<file path="config.mk">
export PLATFORM = asap7
export DESIGN_NAME = gmii_rx
export DESIGN_NICKNAME = d
export VERILOG_FILES = /design/src/rtl/gmii_rx.sv
export SDC_FILE = /design/constraint.sdc
export NUM_CORES = 1
export LEC_CHECK = 0
export ABC_AREA = 1
export BUFFER_PORTS_ARGS = -buffer_cell BUFx3_ASAP7_75t_R
export CORE_MARGIN = 2.5
export CORE_UTILIZATION = 50
export CORNER = TC
export DETAILED_ROUTE_END_ITERATION = 6
export PLACE_DENSITY_LB_ADDON = 0.15
export SLEW_MARGIN = 20
export SYNTH_ARGS = -nofsm -noshare
export SYNTH_HDL_FRONTEND = slang
export SYNTH_SLANG_ARGS = --single-unit
</file>
<file path="constraint.sdc">
# times in ps, capacitances in fF
create_clock -name phy_rx_clk -period 870 [get_ports phy_rx_clk]
set_input_delay 130.5 -clock phy_rx_clk [delete_from_list [all_inputs] [get_ports phy_rx_clk]]
set_output_delay 130.5 -clock phy_rx_clk [all_outputs]
set_load 5 [all_outputs]
</file>
<file path="src/rtl/gmii_rx.sv">
// GMII receive framer: strips preamble/SFD, checks FCS and length,
// and pushes frame bytes plus one status word per frame into a FIFO.
module gmii_rx #(
   parameter int MIN_LEN = 64,
   parameter int MAX_LEN = 1522
) (
   input  logic        phy_rx_clk,
   input  logic        sys_rst_n,
   input  logic        phy_rx_dv,
   input  logic        phy_rx_er,
   input  logic [7:0]  phy_rxd,
   input  logic        wr_full,
   output logic        wr_en,
   output logic [8:0]  wr_data,
   output logic [15:0] frame_ok_cnt,
   output logic [15:0] frame_err_cnt
);

   typedef enum logic [2:0] {
      IDLE,
      PREAMBLE,
      DATA,
      TERM,
      DROP
   } state_t;

   localparam logic [31:0] CRC_POLY    = 32'hEDB88320;
   localparam logic [31:0] CRC_INIT    = 32'hFFFFFFFF;
   // residue written MSB-first; register holds it bit-reversed
   localparam logic [31:0] CRC_RESIDUE = 32'hC704DD7B;
   localparam logic [12:0] CNT_MAX     = 13'h1FFF;
   localparam logic [12:0] MIN_L       = 13'(MIN_LEN);
   localparam logic [12:0] MAX_L       = 13'(MAX_LEN);
   localparam logic [7:0]  PRE_BYTE    = 8'h55;
   localparam logic [7:0]  SFD_BYTE    = 8'hD5;

   function automatic logic [31:0] crc_byte(
      input logic [31:0] c,
      input logic [7:0]  d
   );
      logic [31:0] r;
      r = c;
      for (int i = 0; i < 8; i++) begin
         if (r[0] ^ d[i]) r = (r >> 1) ^ CRC_POLY;
         else             r = r >> 1;
      end
      return r;
   endfunction

   function automatic logic [31:0] bitrev(input logic [31:0] c);
      logic [31:0] r;
      for (int i = 0; i < 32; i++) r[i] = c[31-i];
      return r;
   endfunction

   state_t      state;
   logic        dv_q;
   logic        er_q;
   logic [7:0]  rxd_q;
   logic [12:0] cnt;
   logic [31:0] crc;
   logic        crc_ok;
   logic        er_flag;
   logic        ovf;
   logic        runt;
   logic        giant;
   logic        good;
   logic [8:0]  status;

   assign runt   = cnt < MIN_L;
   assign giant  = cnt > MAX_L;
   assign good   = crc_ok & ~runt & ~giant & ~er_flag & ~ovf;
   assign status = {1'b0, 3'b000, giant, runt, ovf, er_flag, crc_ok};

   // register the GMII inputs; all decisions use these copies
   always_ff @(posedge phy_rx_clk or negedge sys_rst_n) begin
      if (!sys_rst_n) begin
         dv_q  <= 1'b0;
         er_q  <= 1'b0;
         rxd_q <= 8'h00;
      end else begin
         dv_q  <= phy_rx_dv;
         er_q  <= phy_rx_er;
         rxd_q <= phy_rxd;
      end
   end

   // framing FSM with registered FIFO write, CRC, length and flags
   always_ff @(posedge phy_rx_clk or negedge sys_rst_n) begin
      if (!sys_rst_n) begin
         state         <= IDLE;
         wr_en         <= 1'b0;
         wr_data       <= 9'h000;
         frame_ok_cnt  <= 16'h0000;
         frame_err_cnt <= 16'h0000;
         cnt           <= 13'h0000;
         crc           <= CRC_INIT;
         crc_ok        <= 1'b0;
         er_flag       <= 1'b0;
         ovf           <= 1'b0;
      end else begin
         wr_en <= 1'b0;
         case (state)
            IDLE, PREAMBLE: begin
               if (!dv_q) begin
                  state <= IDLE;
               end else if (rxd_q == PRE_BYTE) begin
                  state <= PREAMBLE;
               end else if (rxd_q == SFD_BYTE) begin
                  state   <= DATA;
                  cnt     <= 13'h0000;
                  crc     <= CRC_INIT;
                  crc_ok  <= 1'b0;
                  er_flag <= 1'b0;
                  ovf     <= 1'b0;
               end else begin
                  state <= DROP;
               end
            end
            DATA: begin
               if (dv_q) begin
                  er_flag <= er_flag | er_q;
                  crc     <= crc_byte(crc, rxd_q);
                  if (cnt != CNT_MAX) cnt <= cnt + 13'd1;
                  if (wr_full) begin
                     ovf <= 1'b1;
                  end else begin
                     wr_en   <= 1'b1;
                     wr_data <= {1'b1, rxd_q};
                  end
               end else begin
                  state  <= TERM;
                  crc_ok <= (bitrev(crc) == CRC_RESIDUE);
               end
            end
            TERM: begin
               if (!wr_full) begin
                  wr_en   <= 1'b1;
                  wr_data <= status;
                  if (good) frame_ok_cnt  <= frame_ok_cnt + 16'd1;
                  else      frame_err_cnt <= frame_err_cnt + 16'd1;
                  state <= dv_q ? DROP : IDLE;
               end
            end
            DROP: begin
               if (!dv_q) state <= IDLE;
            end
            default: state <= IDLE;
         endcase
      end
   end

endmodule

</file>
# After elaboration in Yosys (flattened, before gate mapping)
# Index checks and enable logic that the tools add are counted.
# word_totals
reg_bits	103
output_inout_bits	42
wordCells	133
# op_classes
add_sub_neg	3
n_lt_le_gt_ge	2
eq_ne	18
muxes	58
n_bitwise	27
n_reduce_logical	12
# ops
operator	n
2-to-1 mux 32 bit	26
inverter 13 -> 14 bit	8
2-to-1 mux 13 bit	5
case mux 32 bit (2 select lines)	1
adder 16 x 1 -> 16 bit, second input constant	2
== test 32 bit, second input constant	1
2-to-1 mux 9 bit	3
case mux 13 bit (2 select lines)	1
2-to-1 mux 3 bit	7
inequality test 2 bit, second input constant	10
case mux 9 bit (2 select lines)	1
adder 13 x 1 -> 13 bit, second input constant	1
greater-than comparator 13 x 11 -> 1 bit, second input constant	1
less-than comparator 13 x 7 -> 1 bit, second input constant	1
inequality test 13 bit, second input constant	1
case mux 3 bit (4 select lines)	1
AND reduction 6 bit	2
AND reduction 5 bit	2
2-to-1 mux 1 bit	9
AND reduction 3 bit	3
== test 8 x 7 -> 1 bit, second input constant	1
== test 8 bit, second input constant	1
case mux 1 bit (2 select lines)	4
XOR 1 bit	8
other kinds (10)	20

# Longest topological paths before layout
# Gate-level depths: netlist (run 1).
# logic_depth
word_depth	32
mapped_depth	10
depth_no_buf	9

# Worst setup path before layout (run 1)
# Ideal clock, no wire load.
# synth_path
path_type	input to register
from	input wr_full
to	register frame_ok_cnt[5]
setup_ps	26.9
arrival_ps	288.5
t_required_ps	843.1
setup_slack_ps	554.6
cell_stages	6
cell_sequence	INVx1 > AND3x1 > INVx1 > BUFx2 > OAI21x1 > OAI21x1
# synth_via
elab_chain_cells	2
# synth_rtl
element	line_no	rtl
start, declared	12	input logic wr_full,
inverter 1 bit (no source line)	-	
AND reduction 3 bit (no source line)	-	
end signal, assigned	140	if (good) frame_ok_cnt <= frame_ok_cnt + 16'd1;
end, declared	15	output logic [15:0] frame_ok_cnt,
# No other way between the ends.
# A chain may end at the register's enable or synchronous reset.

# Final worst setup path (run 1)
# layout_path
from	register state[2]
to	register cnt[3]
# layout_via
elab_chain_cells	4
word_cells_on_any_way	12
classes_between	7 x eq/ne; 1 x mux; 4 x reduce/logical
# layout_rtl
element	line_no	rtl
start, declared	56	state_t state;
start signal, assigned	142	state <= dv_q ? DROP : IDLE;
== test 3 x 1 -> 1 bit or logical NOT 3 bit (tied branches)	103	case (state)
OR reduction 2 bit	103	
inequality test 2 bit (no source line) or nonzero test 2 bit (tied branches)	-	
AND reduction 6 bit (no source line)	-	
end signal, assigned	124	if (cnt != CNT_MAX) cnt <= cnt + 13'd1;
end, declared	60	logic [12:0] cnt;
# Parallel ways exist; a longest one is shown, timed or not.

==> qor.csv, run 1 <==
stage;metric;value;unit
power;static-leakage-power;0.08244;uW
power;ir_worst_vdd;1863;uV
placed_design;gp_routability_congestion;0.5545;
logic_synthesis;synth_top_area_cell;DFFASRHQNx1;
flow_run;drv_cap;0;
sta;worst_slew_margin_rel;0.3391;
layout;filler_cell_count;985;
min_path;hold_path_class;reg2reg;
logic_synthesis;synth_seq_area_share;0.4080;
logic_synthesis;post_synth_most_frequent_cells;DFFASRHQNx1 (103), XOR2x2 (101), INVx1 (94);
sta;finalCritPeriodShare;0.4617;
sta;setup_viol_count_final;0;
floorplanning;die_height;18.83;um
route;routed_via_density;6.610;
layout;final_layout_size_suffix_gt1_frac;0.2788;
floorplanning;top_level_ports;55;
logic_synthesis;mappedNetlistArea;95.69;um^2
layout;instances_no_fill;907;
floorplanning;fp.coreArea;185.9;um^2
clock_tree;post_cts_resized;0;
route;wl_per_cell;1.985;um
grt;grtUsageTotal;0.06146;
route;vias;5995;
clock_tree;hold_buffers;0;
logic_synthesis;yosys_warnings;1;
logic_synthesis;proportion_of_netlist_area_held_by_the_largest_area_contributor;0.4080;
route;drtAntennaViolNets;0;
logic_synthesis;synth_most_common_cell;DFFASRHQNx1;
min_path;hold_path_startpoint;cnt[2];
setup_path;reg2regPathDepth;8;
layout;multi_input_comb_area;50.51;um^2
setup_path;timing.critical_path.arrival;450;ps
layout;design.final.nets;815;
sta;max_slew.worst_pin.slew;211.5;ps
setup_path;crit_type;reg2reg;
clock_tree;cts_sinks;103;
grt;vias_in_the_first_global_route;5584;
grt;grt_pass1_wl;2889;um
setup_path;start_kind;flip-flop;
setup_path;reg2reg_launch_point;state[2];
clock_tree;cts_tree;built;
power;power.density;5715;nW/um^2
setup_path;worst-endpoint-required;918;ps
placed_design;port-buffer-count;54;
logic_synthesis;postSynth.asyncResetShare;1.000;
sta;final.min_clock_period;401.7;ps
floorplanning;floorplan.initialDensity;0.5147;
floorplanning;die_w;18.83;um
logic_synthesis;synthDistinctLibCells;36;
grt;grt_max_degree;104;
clock_tree;postCtsSetupRepairBufs;0;
logic_synthesis;synth.top_cells.by_area;DFFASRHQNx1 (41%), XOR2x2 (17%), OAI21x1 (9.6%);
min_path;whs_path_depth;1;
clock_tree;h-tree-depth;3;
sta;final-hold-violation-count;0;
layout;diodes_inserted;0;
clock_tree;insertion_delay;68;ps
logic_synthesis;synth-seq-cells;103;
logic_synthesis;synth.avg_cell_area;0.1479;um^2
sta;final.setup.tns;0;ps
setup_path;critical_path_peak_fanout;37;
status;status;finished clean;
route;totalWireLength;1800;um
floorplanning;core.rowCount;50;
setup_path;worstReg2RegEnd;cnt[3];
placed_design;place.detailed.hpwl;1362;um
setup_path;r2r_slack;468;ps
sta;report.final.slew_viol_count;0;
route;initialDrtViolationCount;114;
clock_tree;clkTransAtPathRegs;30;ps
logic_synthesis;post_syn_instances;647;
min_path;worstHoldEndpoint;cnt[2];
clock_tree;ctsLongestPathBuffers;2;
placed_design;dpl.cell_count;889;
sta;rsz0062_at_grt;no;
floorplanning;die_area;354.7;um^2
logic_synthesis;synth_ff_type;DFFASRHQNx1;
clock_tree;tritoncts.num_buffers;9;
grt;overflow;0;
route;remaining_drc_errors;0;
setup_path;worst_setup_path_end_kind;flip-flop;
layout;area.sequential;39.05;um^2
sta;fmax;2489;MHz
layout;syn2layout_area_growth;14.28;%
sta;finClkSkew;5.136;ps
clock_tree;root_buffer;BUFx4;
route;drt-pass1-iter-count;4;
==> state kept, by name (all words and copies together) (netlist names) <==
| signal | count |
|---|---|
| ovf | 1 |
| frame_ok_cnt | 16 |
| wr_en | 1 |
| frame_err_cnt | 16 |
| rxd_q | 8 |
| crc | 32 |
| er_q | 1 |
| state | 3 |
| wr_data | 9 |
| dv_q | 1 |
| cnt | 13 |
| er_flag | 1 |
| crc_ok | 1 |
==> placed cells by master, fill, tap and decap left out, types with 7 or more instances in the layout <==
cell,Yosys,layout
DFFASRHQNx1,103,103
TIEHIx1,1,103
XOR2x2,101,101
INVx1,94,94
OAI21x1,79,79
NAND2x1,67,67
BUFx3,7,57
NOR2x1,31,31
AOI22x1,23,23
AND3x1,21,21
AND2x2,17,17
AO21x1,14,14
OA21x2,9,9
AND4x1,9,9
BUFx4,0,9
AOI21x1,7,7
==> critical path, stage by stage, from the launching register on <==
cell	delay, ps
DFFASRHQNx1	93
AND3x4	55
NAND2x1	30
NAND2x1	22
NAND2x1	21
BUFx3	71
AO21x2	47
INVx3	19
OAI21x1	17
==> metrics by stage <==
stage / cell area, um^2 / total power (uW) / hold WS, ps / setup slack [ps] / util
CTS: 108.5 / 625.8 / 54.12 / 469.1 / 0.5835
detailed placement: 106.6 / 545.0 / 57.51 / 468.1 / 0.5736
global placement: 106.6 / 541.1 / 56.64 / 476.0 / 0.5736
finish: 109.4 / 624.9 / 56.74 / 468.3 / 0.5882
global route: 109.4 / 647.6 / 51.14 / 459.1 / 0.5882
floorplan: 100.2 / 501.2 / 54.86 / 554.6 / -
==> per-layer routing <==
layer	vias up	wire, um	GRT usage
M4	39	110	0.01243
M3	253	900	0.1239
M5	0	44	0.01720
M6	0	0	0
M7	-	0	0
M2	3417	744	0.1442
M1	2286	-	-
==> power by group <==
group / leakage [uW] / total (uW) / internal [uW] / switching, uW
combinational: 0.0631 / 362 / 182 / 180
clock: 0.00229 / 82.4 / 34.4 / 48.0
sequential: 0.0170 / 181 / 151 / 29.2
==> kinds of logic (layout without fill, tap and decap cells) <==
kind of cell,count (synthesis),count (layout),synth area share
buffers and inverters,119,177,0.06369
XOR/XNOR,107,107,0.1795
other,1,103,0.0004571
AO/OA/AOI/OAI,148,148,0.1848
AND/OR/NAND/NOR,169,169,0.1635
flip-flops,103,103,0.4080
==> area by class of cell <==
type	count	share of cell area
multi-input combinational	424	0.4619
inverter	101	0.04147
sequential	103	0.3571
clock inverter	3	0.002667
clock buffer	13	0.01413
timing repair buffer	60	0.05493
tie	103	0.04120
tap	100	0.02667
==> worst max-delay path by stage <==
stage          slack, ps      from         endpoint  depth (start not counted)
6_report             468  state[2]           cnt[3]                          8
5_1_grt              459  state[2]           cnt[3]                          8
4_1_cts              469  state[2]           cnt[3]                          8
3_5_place_dp         468  state[2]           cnt[3]                          8
3_3_place_gp         476  state[2]           cnt[5]                          8
2_1_floorplan        555   wr_full  frame_ok_cnt[5]                          6
No activity file was read; power rests on OpenSTA's default activity.
==> run 2, diff against run 1 <==
clock period = 350 ps   (was 870 ps; I/O delays follow)
==> run 2 against run 1 <==
  * Clock power grew 120%
  * Design area grew 1.8%
  * Die area is the same
  * Maximum frequency grew 28%
  * Non-clock buffer count grew 33
  * Critical path type unchanged
  * Largest power group unchanged
  * Register-to-register slack lost 430 ps
  * Critical endpoint is now crc[26]
==> qor.csv, run 2 (synthesis results as in run 1) <==
stage;metric;value;unit
status;status;finished clean;
sta;final.min_clock_period;314.5;ps
clock_tree;root_buffer;BUFx4;
floorplanning;top_level_ports;55;
route;wl_per_cell;1.971;um
setup_path;start_kind;flip-flop;
placed_design;gp_routability_congestion;0.5602;
layout;largest_reg_flops;32;
power;power.switching;646.6;uW
route;wl_m2;755;um
layout;syn2layout_area_growth;16.32;%
floorplanning;die_w;18.83;um
route;vias;6209;
power;static-leakage-power;0.08530;uW
sta;max_slew.worst_pin.slew;120.2;ps
route;drtAntennaViolNets;0;
sta;report.final.slew_viol_count;0;
power;power.share.switching;0.4159;
layout;multi_input_comb_area;50.51;um^2
grt;grt_max_degree;61;
clock_tree;clkTransAtPathRegs;29;ps
grt;grtUsageTotal;0.06347;
sta;final_critical_path_setup_slack;35.48;ps
setup_path;cpMostUsedCell;NAND2x1;
setup_path;crit_type;reg2reg;
setup_path;worst-endpoint-required;400;ps
setup_path;worst_setup_path_end_kind;flip-flop;
sta;rsz0062_at_grt;no;
layout;regMostFlops;crc;
layout;final_layout_size_suffix_gt1_frac;0.3071;
setup_path;worst-path-buf-inv;2;
route;drt-pass1-iter-count;3;
floorplanning;fp.coreArea;185.9;um^2
floorplanning;core.rowCount;50;
clock_tree;insertion_delay;68;ps
floorplanning;die_area;354.7;um^2
clock_tree;cts_tree;built;
sta;setup_viol_count_final;0;
sta;final-hold-violation-count;0;
clock_tree;post_cts_resized;0;
floorplanning;die_height;18.83;um
setup_path;critical-path-top-delay-family;simple AND/OR/NAND/NOR gates;
clock_tree;tritoncts.num_buffers;9;
clock_tree;h-tree-depth;3;
clock_tree;cts_sinks;103;
grt;overflow;0;
setup_path;slowest_stage;DFFASRHQNx1;
route;routed_via_density;6.605;
placed_design;pre_cts_slack;40.38;ps
min_path;hold_path_class;in2async;
setup_path;cp_slowest_stage_delay;80;ps
route;highest_layer;M5;
sta;final.setup.tns;0;ps
setup_path;crit_path_cell_trace;INVx2 -> AND3x4 -> NAND2x1 -> NAND2x1 -> NAND2x1 -> BUFx10 -> AND2x2 -> AO21x1;
setup_path;timing.critical_path.arrival;365;ps
floorplanning;floorplan.initialDensity;0.5147;
power;clkPwrFrac;0.118;
route;wl_m3;926;um
setup_path;r2r_slack;35;ps
layout;filler_cell_count;970;
power;sequentialPowerShare;0.286;
sta;finClkSkew;5.781;ps
sta;finalCritPeriodShare;0.8986;
sta;fmax;3179;MHz
flow_run;drv_cap;0;
layout;diodes_inserted;0;
layout;area.sequential;39.05;um^2
route;remaining_drc_errors;0;
placed_design;place.detailed.hpwl;1430;um
placed_design;port-buffer-count;54;
route;routed-wl-m4;133;um
sta;worst_slew_margin_rel;0.6245;
clock_tree;ctsLongestPathBuffers;2;
grt;grt_pass1_wl;2989;um
route;totalWireLength;1853;um
power;p_int;907.9;uW
power;ir_worst_vdd;4927;uV
layout;top_library_cells_by_usage_in_the_layout_fill_and_taps_aside;DFFASRHQNx1 (103), TIEHIx1 (103), XOR2x2 (101);
layout;design.final.nets;848;
setup_path;critical_path_peak_fanout;31;
layout;reg.largest.list;crc (32), frame_err_cnt (16), frame_ok_cnt (16);
power;power.share.combinational;0.596;
route;initialDrtViolationCount;136;
power;power.density;13970;nW/um^2
grt;vias_in_the_first_global_route;5785;
## run 2: cell count changes in the layout (fill, tap and decap cells not counted), sizes merged
cell  before  now
BUF       73  104
INV      104  106
## run 2: timing repair
item	in CTS	in global routing
endpoints found under the hold margin	16	0
endpoints found under the setup margin	0	0
hold buffers	21	0
setup buffers	0	0
## run 2: power groups by stage
stage | Sequential [uW] | Combinational, uW | Clock (uW)
finish | 445 | 927 | 183
global placement | 454 | 913 | 0
global route | 449 | 963 | 196
CTS | 444 | 927 | 187
detailed placement | 454 | 920 | 0
floorplan | 444 | 802 | 0
## run 2: layout make-up
cell class              count  area share
clock buffers              11     0.01048
tie cells                 103     0.04048
clock inverters             5    0.003537
inverters                 101     0.04074
multi-input cells         424      0.4538
well taps                 100     0.02620
repair buffers             93     0.07401
flip-flops and latches    103      0.3508
## run 2: per-stage QoR
stage               utilization  total power, uW  area [um^2]  std cells  hold slack (ps)
floorplan                     -             1246        100.2        749            25.83
global route             0.5987             1608        111.3        940            5.442
detailed placement       0.5821             1373        108.2        903            56.68
CTS                      0.5987             1558        111.3        940            7.697
global placement         0.5821             1367        108.2        903            56.60
finish                   0.5987             1555        111.3        940            8.903
## run 2: routing by layer
layer | up-vias | GRT usage
M7 | - | 0
M6 | 0 | 0
M5 | 0 | 0.01498
M4 | 36 | 0.01330
M3 | 307 | 0.1281
M2 | 3515 | 0.1506
M1 | 2351 | -
## run 2: worst paths after layout
| check | startpoint | to | depth (start not counted) |
|---|---|---|---|
| worst max-delay path | state[1] | crc[26] | 8 |
| worst max register to register | state[1] | crc[26] | 8 |
| min in group phy_rx_clk | phy_rxd[5] | rxd_q[5] | 3 |
| worst min-delay path | sys_rst_n | rxd_q[0] | 2 |
| max in group asynchronous | sys_rst_n | crc[11] | 3 |
| worst min register to register | crc[13] | crc[13] | 1 |
==> run 3, diff against run 2 <==
CORE_ASPECT_RATIO = 1.1   (was unset)
==> run 3 against run 2 <==
  * Non-clock buffer count decreased by 1
  * Flip-flop and latch count unchanged
  * Clock power increased by 8%
  * Die area about the same
  * Worst setup slack got worse by 15 ps
  * Critical path type unchanged
  * Largest cell class unchanged
==> qor.csv, run 3 (synthesis results as in run 1) <==
stage;metric;value;unit
status;status;finished clean;
layout;syn2layout_area_growth;16.78;%
sta;final-hold-violation-count;0;
sta;max_slew.worst_pin.slew;134.5;ps
sta;fmax;3036;MHz
route;totalWireLength;1848;um
layout;multi_input_comb_area;50.51;um^2
floorplanning;die_height;19.51;um
setup_path;timing.critical_path.arrival;381;ps
sta;report.final.slew_viol_count;0;
grt;grtUsageTotal;0.06354;
clock_tree;h-tree-depth;3;
clock_tree;clkTransAtPathRegs;35;ps
floorplanning;floorplan.initialDensity;0.5194;
setup_path;worst-endpoint-required;401;ps
setup_path;slowest_stage;DFFASRHQNx1;
grt;overflow;0;
route;initialDrtViolationCount;110;
layout;reg.largest.list;crc (32), frame_err_cnt (16), frame_ok_cnt (16);
clock_tree;cts_tree;built;
setup_path;crit_path_cell_trace;NAND2x2 -> INVx1 -> NAND2x1 -> NAND2x1 -> NAND2x1 -> INVx1 -> BUFx3 -> NOR2x1 -> AO21x1;
layout;design.final.nets;847;
clock_tree;post_cts_resized;0;
clock_tree;ctsLongestPathBuffers;2;
setup_path;cp_slowest_stage_delay;94;ps
setup_path;start_kind;flip-flop;
placed_design;dpl-instance-area;108.1;um^2
setup_path;worst_setup_path_end_kind;flip-flop;
floorplanning;die_area;354.9;um^2
sta;hold_ws;9.628;ps
route;remaining_drc_errors;0;
layout;top_library_cells_by_usage_in_the_layout_fill_and_taps_aside;DFFASRHQNx1 (103), TIEHIx1 (103), XOR2x2 (101);
setup_path;cpMostUsedCell;NAND2x1;
floorplanning;fp.coreArea;184.2;um^2
sta;worst_slew_margin_rel;0.5796;
min_path;hold_path_class;in2reg;
sta;final.min_clock_period;329.4;ps
route;highest_layer;M5;
route;drt-pass1-iter-count;3;
placed_design;port-buffer-count;54;
layout;diodes_inserted;0;
route;wl_per_cell;1.960;um
floorplanning;top_level_ports;55;
grt;grt_max_degree;51;
sta;setup_viol_count_final;0;
setup_path;crit_type;reg2reg;
floorplanning;die_w;18.19;um
route;wl_m2;687;um
sta;rsz0062_at_grt;no;
floorplanning;core.rowCount;52;
placed_design;gp_routability_congestion;0.5445;
sta;final.setup.tns;0;ps
placed_design;dpl.cell_count;906;
route;routed-wl-m4;98;um
layout;largest_reg_flops;32;
sta;finClkSkew;6.356;ps
route;routed_via_density;6.508;
layout;filler_cell_count;978;
layout;area.sequential;39.05;um^2
layout;final_layout_size_suffix_gt1_frac;0.3063;
route;wl_m3;1028;um
layout;instances_no_fill;943;
power;static-leakage-power;0.08496;uW
grt;vias_in_the_first_global_route;5824;
route;vias;6137;
power;ir_worst_vdd;4249;uV
placed_design;place.detailed.hpwl;1431;um
route;drtAntennaViolNets;0;
clock_tree;root_buffer;BUFx4;
clock_tree;insertion_delay;70;ps
sta;finalCritPeriodShare;0.9412;
clock_tree;cts_sinks;103;
layout;regMostFlops;crc;
power;power.density;14040;nW/um^2
layout;final_cell_area;111.7;um^2
clock_tree;tritoncts.num_buffers;9;
setup_path;critical_path_peak_fanout;11;
flow_run;drv_cap;0;
grt;grt_pass1_wl;2978;um
-- run 3: cell count changes in the layout (fill, tap and decap cells not counted), moves of 2 or more --
cell          before  now
CKINVDCx6p67       0    2
INVx3              5    1
INVx4              0    2
INVx6              0    3
-- run 3: metal layers --
layer  global-route usage  up-vias
M1                      -     2350
M2                 0.1358     3530
M3                 0.1438      217
M4                0.01384       40
M5                0.01105        0
M6                      0        0
M7                      0        -
-- run 3: power breakdown --
group	internal [uW]	switching [uW]
Combinational	461	460
Clock	61.3	136
Sequential	376	73.6
-- run 3: area by class of cell --
| cell class | count | area share |
|---|---|---|
| clock buffer | 9 | 0.008220 |
| clock inverter | 7 | 0.01096 |
| inverter | 101 | 0.04058 |
| multi-input combinational | 424 | 0.4520 |
| sequential | 103 | 0.3494 |
| tap | 104 | 0.02714 |
| tie | 103 | 0.04032 |
| timing repair buffer | 92 | 0.07137 |
-- run 3: per-stage QoR --
step / worst slack (ps) / util / power, uW
after floorplan: 55.43 / - / 1246
after global placement: 37.75 / 0.5866 / 1364
after detailed placement: 28.93 / 0.5866 / 1373
after CTS: 21.87 / 0.6065 / 1572
after global routing: 6.816 / 0.6065 / 1620
final: 20.58 / 0.6065 / 1568
-- run 3: repair_timing --
action                                 4_1_cts  5_1_grt
setup buffers                                0        0
endpoints found under the hold margin       12        0
hold buffers                                21        0
-- run 3: final timing paths --
path                       startpoint  cells after the start  slack (ps)  endpoint
min in group asynchronous   sys_rst_n                      2          12    cnt[9]
max reg2reg                  state[2]                      9          21   crc[31]
max                          state[2]                      9          21   crc[31]
min                        phy_rxd[3]                      3          10  rxd_q[3]
min reg2reg                    cnt[3]                      1          56    cnt[3]
max in group asynchronous   sys_rst_n                      3         228    crc[0]
-- run 3: worst max-delay path: cells and delay by family, from the launching register on --
family | cells | cell delay (ps)
flops | 1 | 94
buf+inv | 3 | 77
simple gates | 5 | 119
compound gates | 1 | 17
